[src/rtl/int_ctrl_vec.sv]
`default_nettype none
// +--------------------------------------------------------------------------+
// | Module   : int_ctrl_vec                                                  |
// | Purpose  : Vectored interrupt controller for the Nano CPU 8-bit I/O bus. |
// |            Up to 8 sources with per-channel enable, edge/level mode,     |
// |            latched pending, software set and write-1-to-clear. Fixed    |
// |            priority (lowest index wins), registered irq/irq_id to the   |
// |            CPU and an ack / in-service / EOI handshake.                  |
// | Ports    : clk, rst      clock, synchronous active-high reset            |
// |            add, data_i   bus address / write data, we write strobe      |
// |            data_o        combinational read data (0 when not decoded)   |
// |            eint          interrupt sources (synchronous to clk)         |
// |            irq, irq_id   request and requesting channel index           |
// |            irq_ack       CPU accepts current request (1-cycle pulse)    |
// |            ack           one-hot 1-cycle pulse to the accepted source   |
// |            in_svc        handler in service                             |
// | Register map (offset from BASE_ADD):                                     |
// |            +0 EN  +1 PEND(W1C)  +2 SWI(W)  +3 MODE  +4 STAT(W = EOI)    |
// | Revision : 1.0  initial release                                          |
// +--------------------------------------------------------------------------+
module int_ctrl_vec #(
  parameter int         NCH      = 3,
  parameter logic [7:0] BASE_ADD = 8'h00
) (
  input  logic           clk,
  input  logic           rst,
  input  logic [7:0]     add,
  input  logic [7:0]     data_i,
  output logic [7:0]     data_o,
  input  logic           we,
  input  logic [NCH-1:0] eint,
  output logic           irq,
  output logic [2:0]     irq_id,
  input  logic           irq_ack,
  output logic [NCH-1:0] ack,
  output logic           in_svc
);

  localparam logic [7:0] c_off_en   = 8'd0;
  localparam logic [7:0] c_off_pend = 8'd1;
  localparam logic [7:0] c_off_swi  = 8'd2;
  localparam logic [7:0] c_off_mode = 8'd3;
  localparam logic [7:0] c_off_stat = 8'd4;
  // Channels that physically exist; bits above NCH read 0 and ignore writes.
  localparam logic [7:0] c_mask     = 8'((16'd1 << NCH) - 16'd1);

  typedef enum logic [1:0] {
    S_IDLE = 2'd0,
    S_REQ  = 2'd1,
    S_SVC  = 2'd2
  } state_t;

  state_t         r_state;
  state_t         w_state_nxt;
  logic [7:0]     r_en;
  logic [7:0]     r_pend;
  logic [7:0]     r_mode;
  logic [7:0]     r_eint_q;
  logic [2:0]     r_irq_id;
  logic [NCH-1:0] r_ack;

  logic [7:0]     w_off;
  logic [7:0]     w_wdata;
  logic [7:0]     w_eint8;
  logic           w_wr_en;
  logic           w_wr_pend;
  logic           w_wr_swi;
  logic           w_wr_mode;
  logic           w_wr_stat;
  logic [7:0]     w_set;
  logic [7:0]     w_clr;
  logic [7:0]     w_req;
  logic [2:0]     w_sel;
  logic [2:0]     w_id_nxt;
  logic           w_accept;
  logic [7:0]     w_ack_clr;
  logic [NCH-1:0] w_ack_nxt;

  // ---------------- bus decode ----------------
  // Offset arithmetic wraps in 8 bits, so a block near 8'hFF still decodes.
  assign w_off     = add - BASE_ADD;
  assign w_wdata   = data_i & c_mask;
  assign w_wr_en   = we && (w_off == c_off_en);
  assign w_wr_pend = we && (w_off == c_off_pend);
  assign w_wr_swi  = we && (w_off == c_off_swi);
  assign w_wr_mode = we && (w_off == c_off_mode);
  assign w_wr_stat = we && (w_off == c_off_stat);

  always_comb begin
    w_eint8          = 8'h00;
    w_eint8[NCH-1:0] = eint;
  end

  always_comb begin
    data_o = 8'h00;
    case (w_off)
      c_off_en:   data_o = r_en;
      c_off_pend: data_o = r_pend;
      c_off_swi:  data_o = 8'h00;
      c_off_mode: data_o = r_mode;
      c_off_stat: data_o = {irq, in_svc, 3'b000, r_irq_id};
      default:    data_o = 8'h00;
    endcase
  end

  // ---------------- pending logic ----------------
  // Edge channels see a rising edge against last cycle's sample; level
  // channels set every cycle the source is high.
  assign w_set = (r_mode & w_eint8 & ~r_eint_q)
               | (~r_mode & w_eint8)
               | (w_wr_swi ? w_wdata : 8'h00);

  assign w_ack_clr = w_accept ? (8'h01 << r_irq_id) : 8'h00;
  assign w_clr     = (w_wr_pend ? w_wdata : 8'h00) | w_ack_clr;
  assign w_req     = r_pend & r_en;

  // Lowest-index requesting channel; scanning downward lets the lowest
  // set bit be the last assignment.
  always_comb begin
    w_sel = 3'd0;
    for (int i = 7; i >= 0; i--) begin
      if (w_req[i]) begin
        w_sel = 3'(i);
      end
    end
  end

  // ---------------- handshake FSM ----------------
  always_comb begin
    w_state_nxt = r_state;
    w_id_nxt    = r_irq_id;
    w_accept    = 1'b0;
    case (r_state)
      S_IDLE: begin
        if (|w_req) begin
          w_state_nxt = S_REQ;
          w_id_nxt    = w_sel;
        end
      end
      S_REQ: begin
        // irq_id stays locked here; an accept outranks a withdrawn request.
        if (irq_ack) begin
          w_state_nxt = S_SVC;
          w_accept    = 1'b1;
        end else if (!r_en[r_irq_id] || !r_pend[r_irq_id]) begin
          w_state_nxt = S_IDLE;
        end
      end
      S_SVC: begin
        if (w_wr_stat) begin
          w_state_nxt = S_IDLE;
        end
      end
      default: w_state_nxt = S_IDLE;
    endcase
  end

  always_comb begin
    w_ack_nxt = '0;
    for (int i = 0; i < NCH; i++) begin
      w_ack_nxt[i] = w_accept && (r_irq_id == 3'(i));
    end
  end

  always_ff @(posedge clk) begin
    if (rst) begin
      r_state  <= S_IDLE;
      r_en     <= 8'h00;
      r_pend   <= 8'h00;
      r_mode   <= 8'h00;
      r_eint_q <= 8'h00;
      r_irq_id <= 3'd0;
      r_ack    <= '0;
    end else begin
      r_state  <= w_state_nxt;
      r_irq_id <= w_id_nxt;
      r_ack    <= w_ack_nxt;
      r_eint_q <= w_eint8;
      // Set is ORed in last so it beats both W1C and the ack-clear.
      r_pend   <= (r_pend & ~w_clr) | w_set;
      if (w_wr_en) begin
        r_en <= w_wdata;
      end
      if (w_wr_mode) begin
        r_mode <= w_wdata;
      end
    end
  end

  assign irq    = (r_state == S_REQ);
  assign in_svc = (r_state == S_SVC);
  assign irq_id = r_irq_id;
  assign ack    = r_ack;

endmodule
`default_nettype wire

[config.mk]
export PLATFORM = ihp-sg13g2
export DESIGN_NAME = int_ctrl_vec
export DESIGN_NICKNAME = d
export VERILOG_FILES = /design/src/rtl/int_ctrl_vec.sv
export SDC_FILE = /design/constraint.sdc
export NUM_CORES = 1
export LEC_CHECK = 0
export ABC_AREA = 0
export BUFFER_PORTS_ARGS = -buffer_cell sg13g2_buf_2
export CAP_MARGIN = 20
export CORE_MARGIN = 20
export CORE_UTILIZATION = 45
export CTS_BUF_LIST = sg13g2_buf_8
export DETAILED_ROUTE_END_ITERATION = 7
export GPL_TIMING_DRIVEN = 0
export PLACE_DENSITY = 0.8
export SYNTH_ARGS = -nofsm -noshare
export SYNTH_HDL_FRONTEND = slang
export SYNTH_SLANG_ARGS = --single-unit
[constraint.sdc]
create_clock -name clk -period 2.62 [get_ports clk]
set_input_delay 0.131 -clock clk [delete_from_list [all_inputs] [get_ports clk]]
set_output_delay 0.131 -clock clk [all_outputs]
set_load 0.01 [all_outputs]
Word-level counts from Yosys, hierarchy flattened
Cells that the tools add are included.
{"block": "totals", "out_inout_bits": 16, "register_bits": 30}
{"block": "op_classes", "n_bitwise": 12, "n_lt_le_gt_ge": 1, "n_reduce_logical": 17, "n_eq_ne": 11, "n_mux": 23, "n_shift": 1}
{"op": "case mux 8 bit (4 select lines)", "count": 1}
{"op": "two-way mux 3 bit", "count": 10}
{"op": "AND 8 x 3 -> 8 bit", "count": 2}
{"op": "== test 8 x 2 -> 1 bit (second input constant)", "count": 2}
{"op": "inverter 8 bit", "count": 2}
{"op": "bitwise OR 8 bit", "count": 2}
{"op": "AND 3 x 8 -> 8 bit", "count": 1}
{"op": "AND 8 bit", "count": 1}
{"op": "== test 8 x 1 -> 1 bit (second input constant)", "count": 1}
{"op": "== test 8 x 3 -> 1 bit (second input constant)", "count": 1}
{"op": "logical AND 1 bit", "count": 8}
{"op": "zero test 8 bit", "count": 1}
{"op": "two-way mux 2 bit", "count": 4}
{"op": "two-way mux 8 bit", "count": 1}
{"op": "inverter 3 -> 8 bit", "count": 1}
{"op": "bitwise OR 3 x 8 -> 8 bit", "count": 1}
{"op": "bitwise OR 8 x 3 -> 8 bit", "count": 1}
{"op": "OR reduction 8 bit", "count": 1}
{"op": "<< shifter 1 x 3 -> 8 bit (first input constant)", "count": 1}
{"op": "binary-select mux 1 bit (select 3 bit)", "count": 2}
{"op": "case mux 2 bit (3 select lines)", "count": 1}
{"op": "less-than comparator 3 x 4 -> 1 bit (second input constant)", "count": 1}
{"op": "two-way mux 1 bit", "count": 4}
{"op": "AND 3 bit", "count": 1}
{"op": "other kinds (13)", "count": 14}

Logic depth before layout (Yosys ltp)
Gate-level depths: netlist of the first run.
{"block": "logic_depth", "depth_word": 9, "depth_mapped": 5}

Worst setup path before layout of the first run
OpenSTA, ideal clock, no wires.
{"block": "synth_timing", "path_kind": "input-to-reg", "startpoint": "input port add[4]", "endpoint": "register r_en[0]", "setup_slack_ns": 1.605, "path_stages": 4, "t_arrival_ns": 0.891, "required_ns": 2.496, "cell_sequence": "nor4_2 > nand4_1 > mux2_1 > nor2b_1"}
{"block": "synth_between", "elab_chain_cells": 2}
{"element": "start, declared", "line_no": "27", "source": "input logic [7:0] add,"}
{"element": "zero test 8 bit", "line_no": "83", "source": "assign w_wr_en = we && (w_off == c_off_en);"}
{"element": "logical AND 1 bit", "line_no": "83"}
{"element": "end signal, assigned", "line_no": "182", "source": "r_en <= w_wdata;"}
{"element": "end, declared", "line_no": "55", "source": "logic [7:0] r_en;"}
Every way passes these cells.
A chain may end at the register's enable or synchronous reset.

Worst setup path after layout of the first run
{"block": "layout_timing", "startpoint": "input port add[4]", "endpoint": "register r_mode[1]"}
{"block": "layout_between", "elab_chain_cells": 2}
{"element": "== test 8 x 2 -> 1 bit", "line_no": "86", "source": "assign w_wr_mode = we && (w_off == c_off_mode);"}
{"element": "logical AND 1 bit", "line_no": "86"}
{"element": "end signal, assigned", "line_no": "185", "source": "r_mode <= w_wdata;"}
{"element": "end, declared", "line_no": "57", "source": "logic [7:0] r_mode;"}
Every way passes these cells.

==> results of run 1 <==
-- cell type report --
cell class,instances,area [um^2]
Timing Repair Buffer,32,285
Buffer,6,43.5
Tie cell,23,167
Clock buffer,5,118
Multi-Input combinational cell,93,1010
Inverter,3,16.3
Sequential cell,20,980
Fill cell,226,1690
-- worst reg2reg max path: cells and delay by family, from the launching register on --
family	cells	stage delay (ns)
buffers and inverters	2	0.27
multiplexers	1	0.21
flip-flops	1	0.18
AND/OR/NAND/NOR	2	0.23
AO/OA/AOI/OAI	1	0.07
-- cell families after synthesis --
logic type,count (synthesis),share of synthesized area (%)
simple gates,62,29.0
compound gates,22,11.2
flops,20,47.4
mux,9,8.86
buf+inv,9,2.90
other cells,2,0.702
-- flip-flops by register name, indices dropped and copies added (netlist names) --
register and cells:
irq_id 2, r_pend 4, ack 3, r_eint_q 3, r_state 2, r_en 3
r_mode 3
-- per-stage QoR --
stage	std cells	hold slack, ns
after detailed placement	177	0.292
after global routing	182	0.144
after global placement	174	0.287
after CTS	182	0.148
after floorplan	145	0.221
final	182	0.154
-- report_power, final --
part | total, mW | internal, mW | switching, mW
clock network | 0.215 | 0.140 | 0.0743
logic | 0.0362 | 0.0154 | 0.0208
registers | 0.422 | 0.419 | 0.00259
-- worst max path at each step --
stage | start | to | slack [ns] | cells past startpoint
after CTS | add[4] | r_mode[1]$_SDFFE_PP0P_ | 1.48 | 5
after detailed placement | add[4] | r_mode[1]$_SDFFE_PP0P_ | 1.34 | 5
final | add[4] | r_mode[1]$_SDFFE_PP0P_ | 1.48 | 5
after floorplan | add[4] | r_en[0]$_SDFFE_PP0P_ | 1.60 | 4
after global routing | add[4] | r_mode[2]$_SDFFE_PP0P_ | 1.42 | 5
after global placement | add[4] | r_mode[0]$_SDFFE_PP0P_ | 1.37 | 5
-- cells in the final DEF (no fill, tap or decap), types with 4 or more instances in the layout --
cell / Yosys / layout
nand2_1: 5 / 5
nor2b_1: 15 / 15
buf_8: 0 / 5
dfrbpq_1: 20 / 20
a22oi_1: 11 / 11
and2_1: 5 / 5
o21ai_1: 4 / 4
nor2_1: 7 / 7
mux2_1: 8 / 8
a21oi_1: 4 / 4
nand4_1: 7 / 7
buf_2: 0 / 29
nor3_1: 4 / 4
nand2b_1: 4 / 4
tiehi: 1 / 20
and3_1: 4 / 4
buf_1: 6 / 9
-- Yosys cell counts, types with 2 or more instances --
library cell and number:
and3_1 4, a21oi_1 4, nand4_1 7, inv_1 3
nand2_1 5, nor2b_1 15, mux2_1 8, dfrbpq_1 20
o21ai_1 4, nand3_1 3, buf_1 6, and2_1 5
a21o_1 2, nand2b_1 4, nand3b_1 2, nor2_1 7
a22oi_1 11, nor3_1 4, nor4_1 2
-- metal layers --
metal / part of all wire (%) / vias up / GRT usage [%] / wire (um)
Metal3: 50 / 28 / 9.42 / 2110
Metal4: 3.5 / 0 / 0 / 150
Metal2: 47 / 467 / 12.8 / 2000
Metal5: 0 / - / 0 / 0
Metal1: - / 561 / - / -
==> impl_metrics.py, run 1 <==
metrics = {
    "worst_setup_path": {
        "cp_max_fo": 8,
        "r2r_cells": 6,
        "slowest_delay_ns": 0.35,
        "reg2reg_slack_ns": 1.53,
        "end_kind": "register",
        "cp-start-kind": "input pin",
        "worstPathArrival_ns": 1.15,
        "cpLargestDelayFamily": "simple AND/OR/NAND/NOR gates",
        "critPathKind": "in -> reg",
        "r2r_end": "r_state[0]$_SDFFE_PP0P_",
        "cp_cell_sequence": "buf_2, nor4_2, nand4_1, mux2_1, nor2b_1",
        "worstPathRequired_ns": 2.63,
        "crit_buf_inv": 1,
        "r2r_start": "irq_id[0]$_SDFFE_PP0P_",
        "slowest_stage": "nand4_1",
    },
    "sta": {
        "fin_skew_ns": 0.00178,
        "fin_setup_tns_ns": 0,
        "drv_fanout": 0,
        "worst_pin_slew_ns": 0.341,
        "fin_crit_ns": 1.14,
        "fmax_ghz": 0.876,
        "hold_viol_final": 0,
        "final_max_slew_viol_count": 0,
        "rsz0062_at_grt": "no",
        "fin_ws_ns": 1.48,
        "fin_crit_sh_pct": 43.6,
        "setup_viol": 0,
        "slew_headroom_pct": 86.4,
    },
    "run_status": {
        "status": "completed",
    },
    "placement": {
        "place_ws_ns": 1.34,
        "postPlaceCellArea_um2": 2510,
        "hpwl_um": 3480,
        "io_buffers": 29,
        "gp_congestion": 0.557,
    },
    "die": {
        "coreArea_um2": 4320,
        "die_height_um": 108,
        "fp.dieW_um": 108,
        "rows": 17,
        "die_area_um2": 11600,
        "start_util_pct": 47.9,
        "io_pins": 39,
        "taps": 0,
    },
    "yosys": {
        "synth_cell_types": 27,
        "yosysTopAreaCellShare_pct": 47.4,
        "yosysTopAreaCell": "dfrbpq_1",
        "yosysSeqAreaShare_pct": 47.4,
        "synth.cell_area_um2": 2070,
        "ys.flop_type": "dfrbpq_1",
        "synth_area_leaders": "dfrbpq_1, mux2_1, nor2b_1",
        "yosys_warnings": 1,
        "synth.avg_cell_area_um2": 16.7,
        "ys_ff_latch": 20,
        "synth_cells": 124,
    },
    "global_route": {
        "grtUsageTotal_pct": 5.45,
        "grt_pass1_vias": 1087,
        "grt_first_pass_wirelength_um": 6640,
        "grt-ovfl-total": 0,
        "antenna_found_initial": 0,
        "grt_max_degree": 9,
    },
    "hold_path": {
        "hp-start": "eint[2]",
        "hp-class": "in -> reg",
        "worstHoldEndpoint": "r_eint_q[2]$_SDFF_PP0_",
        "holdPathStages": 2,
    },
    "clocking": {
        "clk_pin_slew_worst_paths_ns": 0.02,
        "ctsResizeCount": 0,
        "cts_inserted_buffers": 5,
        "clock-sinks": 20,
        "clockBufferDepth": 2,
        "cts_max_level": 2,
        "cts_hold_buf": 0,
        "postCtsSetupBuffers": 0,
        "clock_latency_ns": 0.14,
        "cts_tree": "built",
        "cts_root_buf": "buf_8",
    },
    "pwr": {
        "irDropWorstVdd_mv": 3.58,
        "p_leak_nw": 120,
        "power.total_mw": 0.672,
        "p_per_area_nw_per_um2": 256,
    },
    "finish": {
        "antenna_cells": 0,
        "finish.utilization_pct": 60.8,
        "stdcell_area_um2": 2620,
        "layout-drive-gt1-share_pct": 19.8,
        "finalNetCount": 207,
        "syn_to_final_growth_pct": 26.8,
    },
    "detailed_routing": {
        "ant_nets": 0,
        "wire_per_inst_um": 23.4,
        "vias": 1056,
        "drt-pass1-iter-count": 4,
        "wl_um": 4260,
        "dr.first_iter.drc_count": 97,
        "drc": 0,
        "routed_via_density": 5.80,
    },
    "run": {
        "maxCapViolCount": 0,
    },
}
No activity file was read; power rests on OpenSTA's default activity.
==> inputs of run 2 (changes only) <==
--- a/config.mk
+++ b/config.mk
@@ -13,7 +13,7 @@
 export CTS_BUF_LIST = sg13g2_buf_8
 export DETAILED_ROUTE_END_ITERATION = 7
 export GPL_TIMING_DRIVEN = 0
-export PLACE_DENSITY = 0.8
+export PLACE_DENSITY = 0.82
 export SYNTH_ARGS = -nofsm -noshare
 export SYNTH_HDL_FRONTEND = slang
 export SYNTH_SLANG_ARGS = --single-unit
==> constraint.sdc (replaced) <==
create_clock -name clk -period 1 [get_ports clk]
set_input_delay 0.05 -clock clk [delete_from_list [all_inputs] [get_ports clk]]
set_output_delay 0.05 -clock clk [all_outputs]
set_load 0.01 [all_outputs]
==> impl_metrics.py, run 2 (synthesis results as in run 1) <==
metrics = {
    "run_status": {
        "status": "completed",
    },
    "worst_setup_path": {
        "end_kind": "register",
        "worstPathArrival_ns": 0.92,
        "cp-start-kind": "register",
        "cp_max_fo": 8,
        "critPathKind": "reg -> reg",
        "worstPathRequired_ns": 1.02,
    },
    "sta": {
        "fmax_ghz": 1.10,
        "drv_fanout": 0,
        "rsz0062_at_grt": "no",
        "worst_pin_slew_ns": 0.236,
        "fin_skew_ns": 0.00316,
        "setup_viol": 0,
        "fin_crit_sh_pct": 90.6,
        "fin_ws_ns": 0.0938,
        "fin_crit_ns": 0.906,
        "hold_viol_final": 0,
        "slew_headroom_pct": 90.6,
        "final_max_slew_viol_count": 0,
    },
    "detailed_routing": {
        "ant_nets": 0,
        "routed_via_density": 5.59,
        "drt-pass1-iter-count": 4,
        "vias": 1040,
        "wl_um": 4280,
        "wire_per_inst_um": 23.0,
        "drc": 0,
        "dr.first_iter.drc_count": 80,
    },
    "finish": {
        "final_cell_mix": "buf_2, dfrbpq_1, tiehi",
        "top_register": "r_pend",
        "fin_cells": 186,
        "stdcell_area_um2": 2680,
        "mostFrequentLayoutCell": "buf_2",
        "finish.utilization_pct": 62.1,
        "antenna_cells": 0,
        "layout-drive-gt1-share_pct": 22.6,
        "largest_reg_flops": 4,
        "syn_to_final_growth_pct": 29.7,
        "finalNetCount": 211,
    },
    "die": {
        "taps": 0,
        "coreArea_um2": 4320,
        "start_util_pct": 47.9,
        "die_area_um2": 11600,
        "rows": 17,
        "die_height_um": 108,
        "io_pins": 39,
        "fp.dieW_um": 108,
    },
    "clocking": {
        "clk_pin_slew_worst_paths_ns": 0.03,
        "cts_max_level": 2,
        "cts_hold_buf": 0,
        "cts_inserted_buffers": 5,
        "clock_latency_ns": 0.14,
        "cts_root_buf": "buf_8",
        "cts_tree": "built",
        "clockBufferDepth": 2,
        "clock-sinks": 20,
    },
    "pwr": {
        "p_leak_nw": 115,
        "power.total_mw": 1.76,
        "p_per_area_nw_per_um2": 657,
        "irDropWorstVdd_mv": 12.5,
    },
    "global_route": {
        "grt_first_pass_wirelength_um": 6800,
        "antenna_found_initial": 0,
        "grtUsageTotal_pct": 5.62,
        "grt_pass1_vias": 1072,
        "grt-ovfl-total": 0,
        "grt_max_degree": 9,
    },
    "placement": {
        "place_ws_ns": -0.172,
        "io_buffers": 29,
        "hpwl_um": 3440,
        "dp_cells": 177,
        "postPlaceCellArea_um2": 2510,
        "gp_congestion": 0.523,
    },
    "run": {
        "maxCapViolCount": 0,
    },
    "hold_path": {
        "hp-class": "in -> reg",
    },
}
==> run 2: cell count changes in the layout (fill, tap and decap cells not counted) <==
| cell | before | now |
|---|---|---|
| buf_8 | 5 | 6 |
| a21oi_1 | 4 | 3 |
| a21oi_2 | 0 | 1 |
| nor2b_2 | 0 | 1 |
| buf_2 | 29 | 32 |
| nor2b_1 | 15 | 14 |
==> run 2: where the power goes <==
| part | switching [mW] | internal (mW) | total [mW] |
|---|---|---|---|
| combinational | 0.0542 | 0.0413 | 0.0955 |
| clock | 0.197 | 0.368 | 0.565 |
| sequential | 0.00668 | 1.10 | 1.10 |
| total | 0.258 | 1.51 | 1.76 |
==> run 2: path summary, 6_finish.rpt <==
kind,from,end,slack (ns),cells past startpoint
setup reg to reg,irq_id[0]$_SDFFE_PP0P_,r_state[0]$_SDFFE_PP0P_,0.09,5
setup / recovery,irq_id[0]$_SDFFE_PP0P_,r_state[0]$_SDFFE_PP0P_,0.09,5
hold reg to reg,r_pend[3]$_SDFF_PP0_,r_pend[3]$_SDFF_PP0_,0.30,2
hold / removal,eint[2],r_eint_q[2]$_SDFF_PP0_,0.07,2
==> run 2: layout make-up <==
type	instances	area, um^2
timing repair buffer	37	343
fill	236	1630
sequential	20	980
multi-input combinational	93	1020
tie	23	167
clock buffer	5	118
buffer	5	36.3
inverter	3	16.3
==> run 2: layer usage <==
layer	GRT usage (%)	vias up	routed length, um
Metal4	0	0	118
Metal5	0	-	0
Metal1	-	570	-
Metal2	14.4	444	2220
Metal3	8.74	26	1940
==> run 2: stage by stage <==
stage	hold slack [ns]	TNS, ns
CTS	0.0604	0
detailed placement	0.215	-0.968
floorplan	0.140	0
finish	0.0656	0
global route	0.0623	0
global placement	0.214	-0.852
==> run 2: worst max-delay path: stages, from the launching register on <==
cell	delay, ns
dfrbpq_1	0.20
buf_8	0.10
mux4_1	0.19
nand3b_1	0.10
or2_1	0.14
a21oi_2	0.06
==> run 2: repair_timing <==
item | in CTS | in global routing
pin swaps | 2 | 2
setup buffers | 3 | 2
endpoints found under the setup margin | 7 | 6
cloned | 0 | 0
gates resized for setup | 2 | 3
==> inputs of run 3 (changes only) <==
--- a/config.mk
+++ b/config.mk
@@ -13,7 +13,7 @@
 export CTS_BUF_LIST = sg13g2_buf_8
 export DETAILED_ROUTE_END_ITERATION = 7
 export GPL_TIMING_DRIVEN = 0
-export PLACE_DENSITY = 0.82
+export PLACE_DENSITY = 0.79
 export SYNTH_ARGS = -nofsm -noshare
 export SYNTH_HDL_FRONTEND = slang
 export SYNTH_SLANG_ARGS = --single-unit
==> impl_metrics.py, run 3 (synthesis results as in run 1) <==
metrics = {
    "run_status": {
        "status": "completed",
    },
    "pwr": {
        "p_per_area_nw_per_um2": 661,
        "p_leak_nw": 118,
        "power.total_mw": 1.77,
        "irDropWorstVdd_mv": 3.93,
    },
    "global_route": {
        "grt_pass1_vias": 1107,
        "grt_first_pass_wirelength_um": 7110,
        "grtUsageTotal_pct": 5.88,
        "grt-ovfl-total": 0,
        "grt_max_degree": 9,
        "antenna_found_initial": 0,
    },
    "sta": {
        "worst_pin_slew_ns": 0.229,
        "slew_headroom_pct": 90.9,
        "drv_fanout": 0,
        "final_max_slew_viol_count": 0,
        "fin_skew_ns": 0.00284,
        "fin_crit_sh_pct": 92.9,
        "fin_setup_tns_ns": 0,
        "fin_ws_ns": 0.0708,
        "hold_slack_ns": 0.0694,
        "fin_crit_ns": 0.929,
        "hold_viol_final": 0,
        "setup_viol": 0,
        "rsz0062_at_grt": "no",
        "fmax_ghz": 1.08,
    },
    "placement": {
        "gp_congestion": 0.539,
        "postPlaceCellArea_um2": 2510,
        "dp_cells": 177,
        "hpwl_um": 3740,
        "io_buffers": 29,
        "place_ws_ns": -0.203,
    },
    "die": {
        "die_area_um2": 11600,
        "die_height_um": 108,
        "start_util_pct": 47.9,
        "coreArea_um2": 4320,
        "fp.dieW_um": 108,
        "rows": 17,
        "taps": 0,
        "io_pins": 39,
    },
    "worst_setup_path": {
        "end_kind": "register",
        "r2r_end": "r_state[0]$_SDFFE_PP0P_",
        "path_depth": 5,
        "crit_buf_inv": 1,
        "r2r_start": "irq_id[0]$_SDFFE_PP0P_",
        "r2r_cells": 5,
        "cp-start-kind": "register",
        "cp_cell_sequence": "buf_8, mux4_1, nand3b_1, or2_1, a21oi_1",
        "worstPathRequired_ns": 1.01,
        "cp_max_fo": 8,
        "slowest_stage": "dfrbpq_1",
        "cpLargestDelayFamily": "simple AND/OR/NAND/NOR gates",
        "reg2reg_slack_ns": 0.07,
        "setup.worst_path.end": "r_state[0]$_SDFFE_PP0P_",
        "slowest_delay_ns": 0.21,
        "worstPathArrival_ns": 0.94,
        "startpoint": "irq_id[0]$_SDFFE_PP0P_",
        "critPathKind": "reg -> reg",
    },
    "clocking": {
        "clockBufferDepth": 2,
        "clock_latency_ns": 0.14,
        "clk_pin_slew_worst_paths_ns": 0.03,
        "cts_max_level": 2,
        "cts_root_buf": "buf_8",
        "cts_hold_buf": 0,
        "cts_inserted_buffers": 5,
        "clock-sinks": 20,
        "cts_tree": "built",
    },
    "detailed_routing": {
        "vias": 1073,
        "routed_via_density": 5.77,
        "ant_nets": 0,
        "drt-pass1-iter-count": 4,
        "drc": 0,
        "wire_per_inst_um": 24.8,
        "dr.first_iter.drc_count": 75,
        "wl_um": 4610,
    },
    "finish": {
        "finish.utilization_pct": 62.0,
        "fin_cells": 186,
        "layout-drive-gt1-share_pct": 22.0,
        "finalNetCount": 211,
        "top_register": "r_pend",
        "largest_reg_flops": 4,
        "stdcell_area_um2": 2680,
        "final_cell_mix": "buf_2, dfrbpq_1, tiehi",
        "mostFrequentLayoutCell": "buf_2",
        "antenna_cells": 0,
        "syn_to_final_growth_pct": 29.4,
    },
    "hold_path": {
        "hp-start": "eint[1]",
        "hp-class": "in -> reg",
    },
    "run": {
        "maxCapViolCount": 0,
    },
}
[run 3: what timing repair did]
action                                  4_1_cts  5_1_grt
setup buffers                                 3        2
endpoints found under the setup margin        9        6
resized for setup                             2        1
pin swaps                                     2        1
[run 3: power by group]
| group | internal (mW) | switching, mW |
|---|---|---|
| registers | 1.10 | 0.00700 |
| clock network | 0.368 | 0.198 |
| logic | 0.0415 | 0.0565 |
| total | 1.51 | 0.262 |
[run 3: how the worst min path moves through the flow]
stage / endpoint / slack, ns / cells after the start
after floorplan: r_eint_q[0]$_SDFF_PP0_ / 0.14 / 1
after global placement: r_eint_q[0]$_SDFF_PP0_ / 0.21 / 2
after detailed placement: r_eint_q[0]$_SDFF_PP0_ / 0.22 / 2
after CTS: r_eint_q[0]$_SDFF_PP0_ / 0.07 / 2
after global routing: r_eint_q[0]$_SDFF_PP0_ / 0.06 / 2
final: r_eint_q[1]$_SDFF_PP0_ / 0.07 / 2
[run 3: final cells by class]
| cell class | count | area [um^2] |
|---|---|---|
| Clock buffer | 5 | 118 |
| Buffer | 5 | 36.3 |
| Tie cell | 23 | 167 |
| Inverter | 3 | 16.3 |
| Fill cell | 224 | 1640 |
| Multi-Input combinational cell | 93 | 1010 |
| Sequential cell | 20 | 980 |
| Timing Repair Buffer | 37 | 345 |
[run 3: per-layer routing]
| layer | wire length, um | GRT usage (%) |
|---|---|---|
| Metal4 | 227 | 0.129 |
| Metal3 | 2110 | 9.49 |
| Metal5 | 0 | 0 |
| Metal2 | 2270 | 14.5 |
